## src/rtl/ifu_fetch_pc.sv

```systemverilog
// ifu_fetch_pc: fetch PC generator with redirect-kill tracking and an in-order instruction queue
module ifu_fetch_pc #(
    parameter logic [31:0] RESET_PC = 32'h1c000000,
    parameter int          FQ_DEPTH = 2
) (
    input  logic        clk,
    input  logic        resetn,
    input  logic        br_taken,
    input  logic [31:0] br_target,
    input  logic        exc_valid,
    input  logic [31:0] exc_target,
    output logic        fetch_req,
    output logic [31:0] fetch_addr,
    input  logic        fetch_ack,
    input  logic        fetch_rvalid,
    input  logic [31:0] fetch_rdata,
    output logic        inst_valid,
    input  logic        inst_ready,
    output logic [31:0] inst,
    output logic [31:0] inst_pc,
    output logic        flush_out
);
    logic        redirect, accept, enq, deq;
    logic [31:0] target, pc, rsp_pc;
    logic [7:0]  outstanding, kill_cnt, live;
    logic [2:0]  count;
    logic [1:0]  rd_ptr, wr_ptr;
    logic [31:0] q_pc   [4];
    logic [31:0] q_inst [4];

    function automatic logic [1:0] nxt(input logic [1:0] p);
        return (p == 2'(FQ_DEPTH - 1)) ? 2'd0 : p + 2'd1;
    endfunction

    assign redirect   = exc_valid | br_taken;
    assign target     = (exc_valid ? exc_target : br_target) & ~32'h3;
    assign flush_out  = redirect;
    assign live       = outstanding - kill_cnt + 8'(count);
    assign fetch_req  = resetn & ~redirect & (live < 8'(FQ_DEPTH));
    assign fetch_addr = pc;
    assign accept     = fetch_req & fetch_ack;
    assign enq        = fetch_rvalid & ~redirect & (kill_cnt == 8'd0);
    assign deq        = inst_valid & inst_ready & ~redirect;
    assign inst_valid = count != 3'd0;
    assign inst       = q_inst[rd_ptr];
    assign inst_pc    = q_pc[rd_ptr];

    // Live responses are sequential from the last redirect, so rsp_pc tracks the PC of the next one.
    always_ff @(posedge clk or negedge resetn) begin
        if (!resetn) begin
            pc          <= RESET_PC;
            rsp_pc      <= RESET_PC;
            outstanding <= 8'd0;
            kill_cnt    <= 8'd0;
            count       <= 3'd0;
            rd_ptr      <= 2'd0;
            wr_ptr      <= 2'd0;
        end else if (redirect) begin
            pc          <= target;
            rsp_pc      <= target;
            outstanding <= outstanding - 8'(fetch_rvalid);
            kill_cnt    <= outstanding - 8'(fetch_rvalid);
            count       <= 3'd0;
            rd_ptr      <= 2'd0;
            wr_ptr      <= 2'd0;
        end else begin
            pc          <= accept ? pc + 32'd4 : pc;
            outstanding <= outstanding + 8'(accept) - 8'(fetch_rvalid);
            kill_cnt    <= (fetch_rvalid && kill_cnt != 8'd0) ? kill_cnt - 8'd1 : kill_cnt;
            rsp_pc      <= enq ? rsp_pc + 32'd4 : rsp_pc;
            wr_ptr      <= enq ? nxt(wr_ptr) : wr_ptr;
            rd_ptr      <= deq ? nxt(rd_ptr) : rd_ptr;
            count       <= count + 3'(enq) - 3'(deq);
        end
    end

    always_ff @(posedge clk) begin
        if (enq) begin
            q_pc[wr_ptr]   <= rsp_pc;
            q_inst[wr_ptr] <= fetch_rdata;
        end
    end
endmodule
```

## config.mk

```make
export PLATFORM = ihp-sg13g2
export DESIGN_NAME = ifu_fetch_pc
export DESIGN_NICKNAME = d
export VERILOG_FILES = /design/src/rtl/ifu_fetch_pc.sv
export SDC_FILE = /design/constraint.sdc
export NUM_CORES = 1
export LEC_CHECK = 0
export ABC_AREA = 1
export BUFFER_PORTS_ARGS = -buffer_cell sg13g2_buf_2
export CAP_MARGIN = 20
export CORE_UTILIZATION = 60
export CTS_CLUSTER_DIAMETER = 50
export DETAILED_ROUTE_END_ITERATION = 12
export PLACE_DENSITY = 0.87
export SYNTH_ARGS = -nofsm -noshare
export SYNTH_HDL_FRONTEND = slang
export SYNTH_SLANG_ARGS = --single-unit
```

## constraint.sdc

```tcl
create_clock -name clk -period 5.8 [get_ports clk]
set_input_delay 1.16 -clock clk [delete_from_list [all_inputs] [get_ports clk]]
set_output_delay 1.16 -clock clk [all_outputs]
set_load 0.1 [all_outputs]
```

After elaboration in Yosys (flattened, before gate mapping):

Memories as Yosys holds them, arrays and structs flattened.
Cells that the tools add are included.

* bitwise gates (word level): 9
* reduce and logical (&&, ||, !) cells: 8
* $add $sub $neg: 12
* $lt $le $gt $ge: 1
* multiplexer cells: 17
* equal/unequal tests: 2

Operator list (number)
* 2-to-1 mux 32 bit: 5
* adder 32 x 3 -> 32 bit, second input constant: 2
* 2-to-1 mux 8 bit: 3
* subtractor 8 x 1 -> 8 bit: 2
* 2-to-1 mux 2 bit: 6
* adder 8 x 1 -> 8 bit: 1
* adder 8 x 3 -> 8 bit: 1
* zero test 8 bit: 1
* < comparator 8 x 2 -> 1 bit, second input constant: 1
* nonzero test 2 bit: 4
* nonzero test 8 bit: 1
* subtractor 8 x 1 -> 8 bit, second input constant: 1
* subtractor 8 bit: 1
* bitwise AND 1 bit: 7
* adder 2 x 1 -> 2 bit, second input constant: 2
* equality test 2 x 1 -> 1 bit, second input constant: 2
* adder 3 x 1 -> 3 bit: 1
* 2-to-1 mux 3 bit: 1
* nonzero test 3 bit: 1
* subtractor 3 x 1 -> 3 bit: 1
* 2-to-1 mux 1 bit: 2
* logical AND 1 bit: 1
* inverter 1 bit: 1
* OR 1 bit: 1

* memory bits (writable): 256
* memories kept: 2
* logic and storage cells: 58
* register bits: 87
* output and inout bits: 99

Memory list
* q_inst: words 4, width 32, read ports 1, clocked after memory_dff 0, write ports 1, RTL line 29 `logic [31:0] q_inst [4];`
* q_pc: words 4, width 32, read ports 1, clocked after memory_dff 0, write ports 1, RTL line 28 `logic [31:0] q_pc [4];`

Depth between registers and ports, before layout:

Gate-level depths: netlist of the first run.

* depth after elaboration: 8
* gate-level depth with buffers: 22
* depth with buffers taken out: 22

Least setup slack after synthesis of the first run:

No wires, ideal clock.

* kind: in2out
* from: in br_taken
* to: out fetch_req
* slack: 2134 ps
* stages: 9
* data arrival time: 2506 ps
* buffers on the path: 2
* cells stage by stage: buf_1 nor2_1 buf_1 nand2_1 nor4_1 o21ai_1 nor2_1 nand3_1 nor2_1

* cells in the longest elaborated chain, start to end: 4

RTL lines
* from (decl): RTL line 8 `input logic br_taken,`
* OR 1 bit: RTL line 35 `assign redirect = exc_valid | br_taken;`
* inverter 1 bit: RTL line 39 `assign fetch_req = resetn & ~redirect & (live < 8'(FQ_DEPTH));`
* bitwise AND 1 bit (2 in a row): RTL line 39
* to (decl): RTL line 12 `output logic fetch_req,`

No other way between the ends.

Final worst setup path of the first run:

* from: in exc_valid
* to: out fetch_req

* cells in the longest elaborated chain, start to end: 4

RTL lines
* from (decl): RTL line 10 `input logic exc_valid,`
* OR 1 bit: RTL line 35
* inverter 1 bit: RTL line 39
* bitwise AND 1 bit (2 in a row): RTL line 39

No other way between the ends.

==> impl_metrics.env, run 1 <==
export IMPL_status="complete, no violations"
export IMPL_final_area_um2=36790
export IMPL_worstSetupPathType="input port to output port"
export IMPL_avgSynthCellArea_um2=14.94
export IMPL_post_cts_setup_buffers=0
export IMPL_cts_sinks=331
export IMPL_tns_ns=0
export IMPL_num_antenna_cells=0
export IMPL_synth_distinct_cells=30
export IMPL_hp_start="q_inst[2][31]$_DFFE_PP_"
export IMPL_fmaxAchievable_mhz=261.2
export IMPL_drt_pass1_iter_count=5
export IMPL_crit_reg2reg_capture="q_inst[1][21]$_DFFE_PP_"
export IMPL_vias=15275
export IMPL_dieArea_um2=67620
export IMPL_ir_drop_v=0.007258
export IMPL_cts_tree="done"
export IMPL_num_tap_cells=0
export IMPL_clockBufferDepth=3
export IMPL_drtIter0Drc=886
export IMPL_ctsHtreeMaxLevel=3
export IMPL_wl_per_cell_um=23.99
export IMPL_tightest_slew_ns=0.4143
export IMPL_place_gp_congestion=0.5898
export IMPL_ff2ff_path_depth=21
export IMPL_rsz0062_at_grt="no"
export IMPL_rows=59
export IMPL_hold_depth=2
export IMPL_cts_hold_buffers=0
export IMPL_grt_pass1_wl_um=98360
export IMPL_die_height_um=260.0
export IMPL_min_period_ns=3.829
export IMPL_yosysSeqAreaShare=0.5337
export IMPL_syn_cell_area_um2=30380
export IMPL_drv_fanout=0
export IMPL_fin_crit_sh=0.6601
export IMPL_numCtsBuffers=57
export IMPL_max_slew_margin_rel=0.8348
export IMPL_area_growth_pct=21.09
export IMPL_yosysWarnings=1
export IMPL_finalSetupViolCount=0
export IMPL_setup_worst_path_end_class="output port"
export IMPL_cp_arrival_ns=2.67
export IMPL_route_metal3_wl_um=27500
export IMPL_placed_cell_area_um2=34100
export IMPL_routed_via_density=5.911
export IMPL_hp_class="register to register"
export IMPL_grt_usage=0.1177
export IMPL_drv_cap=0
export IMPL_core_area_um2=50100
export IMPL_report_final_slew_viol_count=0
export IMPL_clk_latency_ns=0.32
export IMPL_hold_end="q_inst[2][31]$_DFFE_PP_"
export IMPL_cp_data_required_time_ns=4.64
export IMPL_fin_worst_skew_ns=0.005590
export IMPL_metal4_length_um=2925
export IMPL_grt_overflow=0
export IMPL_ctsRootBufferMaster="buf_8"
export IMPL_dp_hpwl_um=46780
export IMPL_routed_wl_um=61990
export IMPL_grt_max_degree=9
export IMPL_ys_flop_type="dfrbpq_1"
export IMPL_drt_metal2_wl_um=31560
export IMPL_hold_violations=0
export IMPL_synth_seq_cells=331
export IMPL_io_pins=202
export IMPL_syn_inst=2034
export IMPL_layout_common_cells="nand2_1 (454), dfrbpq_1 (331), o21ai_1 (321), tiehi (248), a21oi_1 (208)"
export IMPL_grt_pass1_vias=15195
export IMPL_p_leak_uw=1.071
export IMPL_drive_above_1_share=0.1138
export IMPL_final_common_cell="nand2_1"
export IMPL_drc=0
export IMPL_power_density_nw_per_um2=176.0
export IMPL_ant_nets=0
export IMPL_critPathLaunchType="input port"
export IMPL_antenna_found_initial=0
export IMPL_r2r_slack_ns=2.59
export IMPL_cts_resized=0
export IMPL_layout_nets=2666
export IMPL_die_x_um=260.0
export IMPL_clkTransAtPathRegs_ns=0.02
export IMPL_io_buffers=193
export IMPL_start_util=0.6065
export IMPL_r2r_start="kill_cnt[0]$_DFFE_PN0P_"
export IMPL_crit_fanout=7
==> area by class of cell <==
class,instances,area [um^2]
multi-input combinational,1368,11990
inverter,171,943.5
clock inverter,17,117.9
sequential,331,16220
fill,2172,13310
timing repair buffer,382,3124
tie,252,1829
clock buffer,63,2575
==> kinds of logic after synthesis <==
family                 after synthesis  share of synthesized area
AO/OA/AOI/OAI                      633                     0.1966
XOR/XNOR                            35                    0.01672
buffers and inverters              333                    0.07131
flip-flops                         331                     0.5337
multiplexers                         1                  0.0005972
other                                2                  0.0004778
AND/OR/NAND/NOR                    699                     0.1806
==> worst max-delay path by stage <==
stage / slack [ns] / startpoint / endpoint / cells past startpoint
6_report: 1.97 / exc_valid / fetch_req / 10
5_1_grt: 1.84 / exc_valid / fetch_req / 10
4_1_cts: 1.98 / exc_valid / fetch_req / 10
3_5_place_dp: 2.01 / exc_valid / fetch_req / 10
3_3_place_gp: 2.10 / exc_valid / fetch_req / 10
2_1_floorplan: 2.13 / br_taken / fetch_req / 9
==> flip-flops by register name, summed over array words and instances (netlist names) <==
name	flops
rsp_pc	30
q_pc	120
fetch_addr	30
q_inst	128
rd_ptr	2
kill_cnt	8
outstanding	8
wr_ptr	2
count	3
==> synth_stat cells (10+ instances only) <==
master / number / share of area
a21o_1: 18 / 0.0075
a21oi_1: 208 / 0.062
a22oi_1: 83 / 0.030
buf_1: 148 / 0.035
buf_2: 10 / 0.0030
dfrbpq_1: 331 / 0.53
inv_1: 164 / 0.029
nand2_1: 454 / 0.11
nand2b_1: 34 / 0.010
nand3_1: 63 / 0.019
nand4_1: 11 / 0.0039
nor2_1: 90 / 0.021
nor2b_1: 15 / 0.0045
nor3_2: 13 / 0.0070
o21ai_1: 321 / 0.096
xnor2_1: 26 / 0.012
==> worst max-delay path, stage by stage <==
cell,delay [ns]
buf_2,0.07
nor2_1,0.30
buf_1,0.24
nand2_1,0.09
nor4_1,0.20
o21ai_1,0.08
nor2_1,0.08
nand3_1,0.14
nor2_1,0.08
buf_2,0.23
==> power by group <==
group          internal [uW]  switching, uW
Combinational            297            675
Clock                   1420            700
Sequential              3290           91.4
==> per-layer routing <==
metal | GRT usage | up-vias | share of wire
Metal2 | 0.2939 | 6931 | 0.51
Metal3 | 0.1856 | 514 | 0.44
Metal4 | 0.002798 | 2 | 0.047
Metal5 | 0 | - | 0
Metal1 | - | 7828 | -
==> metrics by stage <==
| stage | cells | total power [uW] | worst slack, ns | util | hold slack, ns |
|---|---|---|---|---|---|
| after global placement | 2504 | 4307 | 2.104 | 0.6806 | 0.2775 |
| after floorplan | 2284 | 4131 | 2.134 | - | 0.2650 |
| final | 2584 | 6474 | 1.971 | 0.7344 | 0.2869 |
| after CTS | 2584 | 6480 | 1.980 | 0.7344 | 0.2898 |
| after detailed placement | 2504 | 4349 | 2.013 | 0.6806 | 0.2816 |
| after global routing | 2584 | 6673 | 1.841 | 0.7344 | 0.2990 |
Power figures use the tool's default switching activity.
==> inputs of run 2 (changes only) <==
Settings changed: ABC_AREA 1 to 0, CORE_UTILIZATION 60 to 59, PLACE_DENSITY 0.87 to 0.85.
Clock period 5.8 ns to 4 ns, I/O delays scaled along.
==> impl_metrics.env, run 2 <==
export IMPL_num_tap_cells=0
export IMPL_critPathLaunchType="register"
export IMPL_numCtsBuffers=56
export IMPL_r2r_start="count[1]$_DFF_PN0_"
export IMPL_drc=0
export IMPL_clkTransAtPathRegs_ns=0.02
export IMPL_die_x_um=272
export IMPL_top_register="q_inst"
export IMPL_ctsHtreeMaxLevel=3
export IMPL_dp_hpwl_um=48490
export IMPL_clockBufferDepth=3
export IMPL_ir_drop_v=0.004590
export IMPL_max_stage_delay_ns=0.32
export IMPL_r2r_slack_ns=1.04
export IMPL_syn_inst=1601
export IMPL_min_period_ns=3.327
export IMPL_synth_most_common_cell="dfrbpq_1"
export IMPL_ff2ff_path_depth=13
export IMPL_worstSetupPathType="register to output port"
export IMPL_grt_usage=0.1101
export IMPL_synth_top_area_share=0.4893
export IMPL_startpoint="count[1]$_DFF_PN0_"
export IMPL_ys_flop_type="dfrbpq_1"
export IMPL_antenna_found_initial=0
export IMPL_grt_max_degree=9
export IMPL_avgSynthCellArea_um2=20.70
export IMPL_grt_pass1_vias=13761
export IMPL_p_leak_uw=1.402
export IMPL_yosysWarnings=1
export IMPL_hold_depth=2
export IMPL_cp_data_required_time_ns=3.20
export IMPL_holdWs_ns=0.2814
export IMPL_report_final_slew_viol_count=0
export IMPL_hold_violations=0
export IMPL_crit_fanout=8
export IMPL_status="complete, no violations"
export IMPL_cp_cell_sequence="buf_1, inv_1, a21o_1, nand4_1, a21o_1, a221oi_1, and2_2, nor3_2, or4_1, and3_1, buf_2"
export IMPL_tightest_slew_ns=0.4517
export IMPL_rows=62
export IMPL_hp_class="register to register"
export IMPL_cts_sinks=331
export IMPL_ant_nets=0
export IMPL_syn_cell_area_um2=33140
export IMPL_ctsRootBufferMaster="buf_8"
export IMPL_largest_reg_flops=128
export IMPL_fin_crit_sh=0.8318
export IMPL_final_common_cell="dfrbpq_1"
export IMPL_drtIter0Drc=744
export IMPL_layout_common_cells="dfrbpq_1 (331), tiehi (248), mux2_1 (226), buf_2 (194), buf_1 (151)"
export IMPL_routed_wl_um=63300
export IMPL_largest_registers="q_inst x128, q_pc x120"
export IMPL_fmaxAchievable_mhz=300.6
export IMPL_drt_pass1_iter_count=5
export IMPL_layout_nets=2137
export IMPL_drive_above_1_share=0.1504
export IMPL_finalSetupViolCount=0
export IMPL_drv_cap=0
export IMPL_drv_fanout=0
export IMPL_crit_reg2reg_capture="fetch_addr[21]$_DFFE_PN0P_"
export IMPL_place_gp_congestion=0.5895
export IMPL_power_density_nw_per_um2=264.5
export IMPL_tns_ns=0
export IMPL_wl_per_cell_um=30.91
export IMPL_fin_worst_skew_ns=0.01640
export IMPL_dieArea_um2=73980
export IMPL_area_growth_pct=12.92
export IMPL_synthTopCellsByCount="dfrbpq_1 (331), mux2_1 (226), o21ai_1 (113)"
export IMPL_rsz0062_at_grt="no"
export IMPL_cpMaxStageDelayCell="or4_1"
export IMPL_num_antenna_cells=0
export IMPL_routed_via_density=6.470
export IMPL_die_height_um=272
export IMPL_cts_tree="done"
export IMPL_synth_seq_cells=331
export IMPL_io_buffers=193
export IMPL_cts_hold_buffers=0
export IMPL_cpMostUsedCell="a21o_1"
export IMPL_clk_latency_ns=0.33
export IMPL_synth_area_leaders="dfrbpq_1 (49%), mux2_1 (12%), mux4_1 (7.1%)"
export IMPL_grt_overflow=0
export IMPL_synth_top_area_cell="dfrbpq_1"
export IMPL_start_util=0.5976
export IMPL_max_slew_margin_rel=0.8199
export IMPL_io_pins=202
export IMPL_vias=13251
export IMPL_yosysSeqAreaShare=0.4893
export IMPL_cts_resized=0
export IMPL_core_area_um2=55460
export IMPL_grt_pass1_wl_um=97880
export IMPL_synth_distinct_cells=46
export IMPL_post_cts_setup_buffers=0
export IMPL_setup_worst_path_end_class="output port"
export IMPL_cp_arrival_ns=2.53
export IMPL_endpoint="fetch_req"
==> run 2: cell count changes after synthesis, moves of 37 or more <==
cell     change
nand2_1    -358
mux2_1     +225
o21ai_1    -208
inv_1      -126
a21oi_1    -122
mux4_1      +62
buf_1       -53
buf_8       +46
nor2_1      -45
a22oi_1     -37
==> run 2: per-stage QoR <==
step	util	setup slack, ns	cells	instance area (um^2)	total power, uW
after global placement	0.6267	0.9777	1976	34750	6742
after floorplan	-	1.196	1851	34950	6797
after global routing	0.6748	0.5027	2048	37420	10170
final	0.6748	0.6728	2048	37420	9899
after CTS	0.6748	0.6719	2048	37420	9883
after detailed placement	0.6267	0.9602	1976	34750	6802
==> run 2: layout make-up <==
type | count | area (um^2)
flip-flops and latches | 331 | 16220
repair buffers | 345 | 2856
tie cells | 252 | 1829
inverters | 39 | 214.1
multi-input cells | 1009 | 13640
clock inverters | 9 | 70.76
fillers | 2384 | 18040
clock buffers | 63 | 2596
==> run 2: kinds of logic after synthesis <==
kind of cell              Yosys count  share of synthesized area
other                               2                  0.0004380
muxes                             289                     0.1956
DFF                               331                     0.4893
xor gates and xnor gates           23                    0.01007
and+or+nand+nor                   425                     0.1253
buffers and inverters             259                    0.09866
AOI/OAI and AO/OA                 272                    0.08054
==> run 2: routing by layer <==
| metal | wire length, um | track usage |
|---|---|---|
| Metal2 | 32710 | 0.2704 |
| Metal3 | 28130 | 0.1755 |
| Metal4 | 2439 | 0.003480 |
| Metal5 | 27 | 0 |
==> run 2: worst min-delay path by stage <==
stage	to	start	slack [ns]
global route	q_pc[2][27]$_DFFE_PP_	q_pc[2][27]$_DFFE_PP_	0.30
finish	q_pc[2][27]$_DFFE_PP_	q_pc[2][27]$_DFFE_PP_	0.28
CTS	q_pc[2][27]$_DFFE_PP_	q_pc[2][27]$_DFFE_PP_	0.28
global placement	q_pc[2][26]$_DFFE_PP_	q_pc[2][26]$_DFFE_PP_	0.27
detailed placement	q_pc[2][27]$_DFFE_PP_	q_pc[2][27]$_DFFE_PP_	0.28
floorplan	q_pc[1][26]$_DFFE_PP_	q_pc[1][26]$_DFFE_PP_	0.26
==> run 2: power by group <==
group	internal [uW]	switching, uW	total [uW]
clock network	2070	1020	3090
logic	566	1270	1830
registers	4800	168	4970
==> run 2: critical path, delay by kind of cell (launching register included) <==
family / cells / cell delay, ns
AO/OA/AOI/OAI: 3 / 0.59
buffers and inverters: 3 / 0.46
flip-flops: 1 / 0.20
AND/OR/NAND/NOR: 5 / 0.94
==> inputs of run 3 (changes only) <==
Settings changed: CORE_UTILIZATION 59 to 54, PLACE_DENSITY 0.85 to 0.82.
Clock period 4 ns to 3 ns, I/O delays scaled along.
==> impl_metrics.env, run 3 (synthesis gave the netlist of run 2 again) <==
export IMPL_ctsRootBufferMaster="buf_8"
export IMPL_routed_via_density=6.450
export IMPL_power_density_nw_per_um2=365.0
export IMPL_cts_tree="done"
export IMPL_ant_nets=0
export IMPL_cp_arrival_ns=2.30
export IMPL_clockBufferDepth=3
export IMPL_die_height_um=282.7
export IMPL_drv_cap=0
export IMPL_holdWs_ns=0.2874
export IMPL_largest_registers="q_inst x128, q_pc x120"
export IMPL_num_antenna_cells=0
export IMPL_numCtsBuffers=59
export IMPL_antenna_found_initial=0
export IMPL_clk_latency_ns=0.33
export IMPL_hp_class="register to register"
export IMPL_top_register="q_inst"
export IMPL_fin_util=0.6275
export IMPL_fin_crit_sh=0.9668
export IMPL_wl_per_cell_um=30.98
export IMPL_layout_nets=2152
export IMPL_dieArea_um2=79940
export IMPL_min_period_ns=2.901
export IMPL_routed_wl_um=64410
export IMPL_num_tap_cells=0
export IMPL_startpoint="kill_cnt[0]$_DFFE_PN0P_"
export IMPL_drv_fanout=0
export IMPL_ir_drop_v=0.005106
export IMPL_vias=13410
export IMPL_tns_ns=0
export IMPL_cts_resized=0
export IMPL_die_x_um=282.7
export IMPL_ctsHtreeMaxLevel=3
export IMPL_critPathLaunchType="register"
export IMPL_finalSetupViolCount=0
export IMPL_drtIter0Drc=742
export IMPL_hold_violations=0
export IMPL_drc=0
export IMPL_core_area_um2=60740
export IMPL_crit_fanout=8
export IMPL_io_pins=202
export IMPL_start_util=0.5456
export IMPL_grt_pass1_wl_um=98350
export IMPL_dp_hpwl_um=49540
export IMPL_report_final_slew_viol_count=0
export IMPL_cp_data_required_time_ns=2.40
export IMPL_final_common_cell="dfrbpq_1"
export IMPL_rows=65
export IMPL_tightest_slew_ns=0.4497
export IMPL_status="complete, no violations"
export IMPL_io_buffers=193
export IMPL_p_leak_uw=1.695
export IMPL_hp_start="q_pc[1][27]$_DFFE_PP_"
export IMPL_layout_common_cells="dfrbpq_1 (331), tiehi (248), mux2_1 (226), buf_2 (207), buf_1 (148)"
export IMPL_worstSetupPathType="register to output port"
export IMPL_grt_usage=0.1027
export IMPL_area_growth_pct=15.01
export IMPL_drt_pass1_iter_count=4
export IMPL_grt_max_degree=9
export IMPL_cts_sinks=331
export IMPL_grt_pass1_vias=13619
export IMPL_r2r_start="kill_cnt[0]$_DFFE_PN0P_"
export IMPL_drive_above_1_share=0.1611
export IMPL_place_gp_congestion=0.5733
export IMPL_clkTransAtPathRegs_ns=0.03
export IMPL_grt_overflow=0
export IMPL_setup_worst_path_end_class="output port"
export IMPL_largest_reg_flops=128
export IMPL_fin_worst_skew_ns=0.01503
export IMPL_fill_cells=2807
export IMPL_fmaxAchievable_mhz=344.8
export IMPL_max_slew_margin_rel=0.8207
==> run 3: cell count changes in the layout (fill, tap and decap cells not counted) <==
cell and change:
buf_2 +13, buf_16 +11, inv_1 +7, buf_1 -3, buf_8 +2, buf_4 +1, inv_2 +1, inv_4 -1
==> run 3: path summary, 6_finish.rpt <==
check	end	slack, ns	cells after the start
min	q_pc[1][27]$_DFFE_PP_	0.29	2
max reg2reg	outstanding[7]$_DFF_PN0_	0.36	13
min in group asynchronous	fetch_addr[19]$_DFFE_PN0P_	0.52	1
max	fetch_req	0.1	10
max in group asynchronous	rsp_pc[3]$_DFFE_PN0P_	1.55	5
min reg2reg	q_pc[1][27]$_DFFE_PP_	0.29	2
==> run 3: metrics by stage <==
stage	area [um^2]	setup WS, ns	cells	power, uW
finish	38110	0.09946	2079	13910
CTS	38070	0.001323	2073	13880
global route	38110	-0.007748	2079	14290
floorplan	34950	0.3962	1851	9063
global placement	34860	0.3930	1982	9033
detailed placement	34860	0.3425	1982	9122
==> run 3: report_power, final <==
group,switching [uW],internal (uW),total [uW]
sequential,233,6400,6630
clock,1470,3290,4760
combinational,1740,778,2520
total,3440,10500,13900
==> run 3: critical path, cell delays in order, from the launching register on <==
cell and delay [ns]:
dfrbpq_1 0.28, nand2b_1 0.14, a21o_1 0.12, nand4_1 0.25
o21ai_1 0.26, a21o_1 0.24, and2_2 0.14, nor3_2 0.05
or4_1 0.25, and3_1 0.15, buf_16 0.11
==> run 3: area by class of cell <==
class | count | area, um^2 | share of cell area
flip-flops and latches | 331 | 16220 | 0.4254
repair buffers | 357 | 3012 | 0.07902
clock inverters | 16 | 105.2 | 0.002761
clock buffers | 75 | 3097 | 0.08126
inverters | 39 | 214.1 | 0.005617
multi-input cells | 1009 | 13640 | 0.3579
tie cells | 252 | 1829 | 0.04799
==> run 3: what timing repair did <==
action,CTS,global route
setup buffers,0,6
endpoints found under the setup margin,0,1
hold buffers,0,0
endpoints found under the hold margin,0,0
==> run 3: layer usage <==
metal   track usage  up-vias  routed length [um]
Metal1            -     6704                   -
Metal2       0.2603     6270               34250
Metal3       0.1592      432               27860
Metal4     0.001883        4                2247
Metal5            0        -                  49
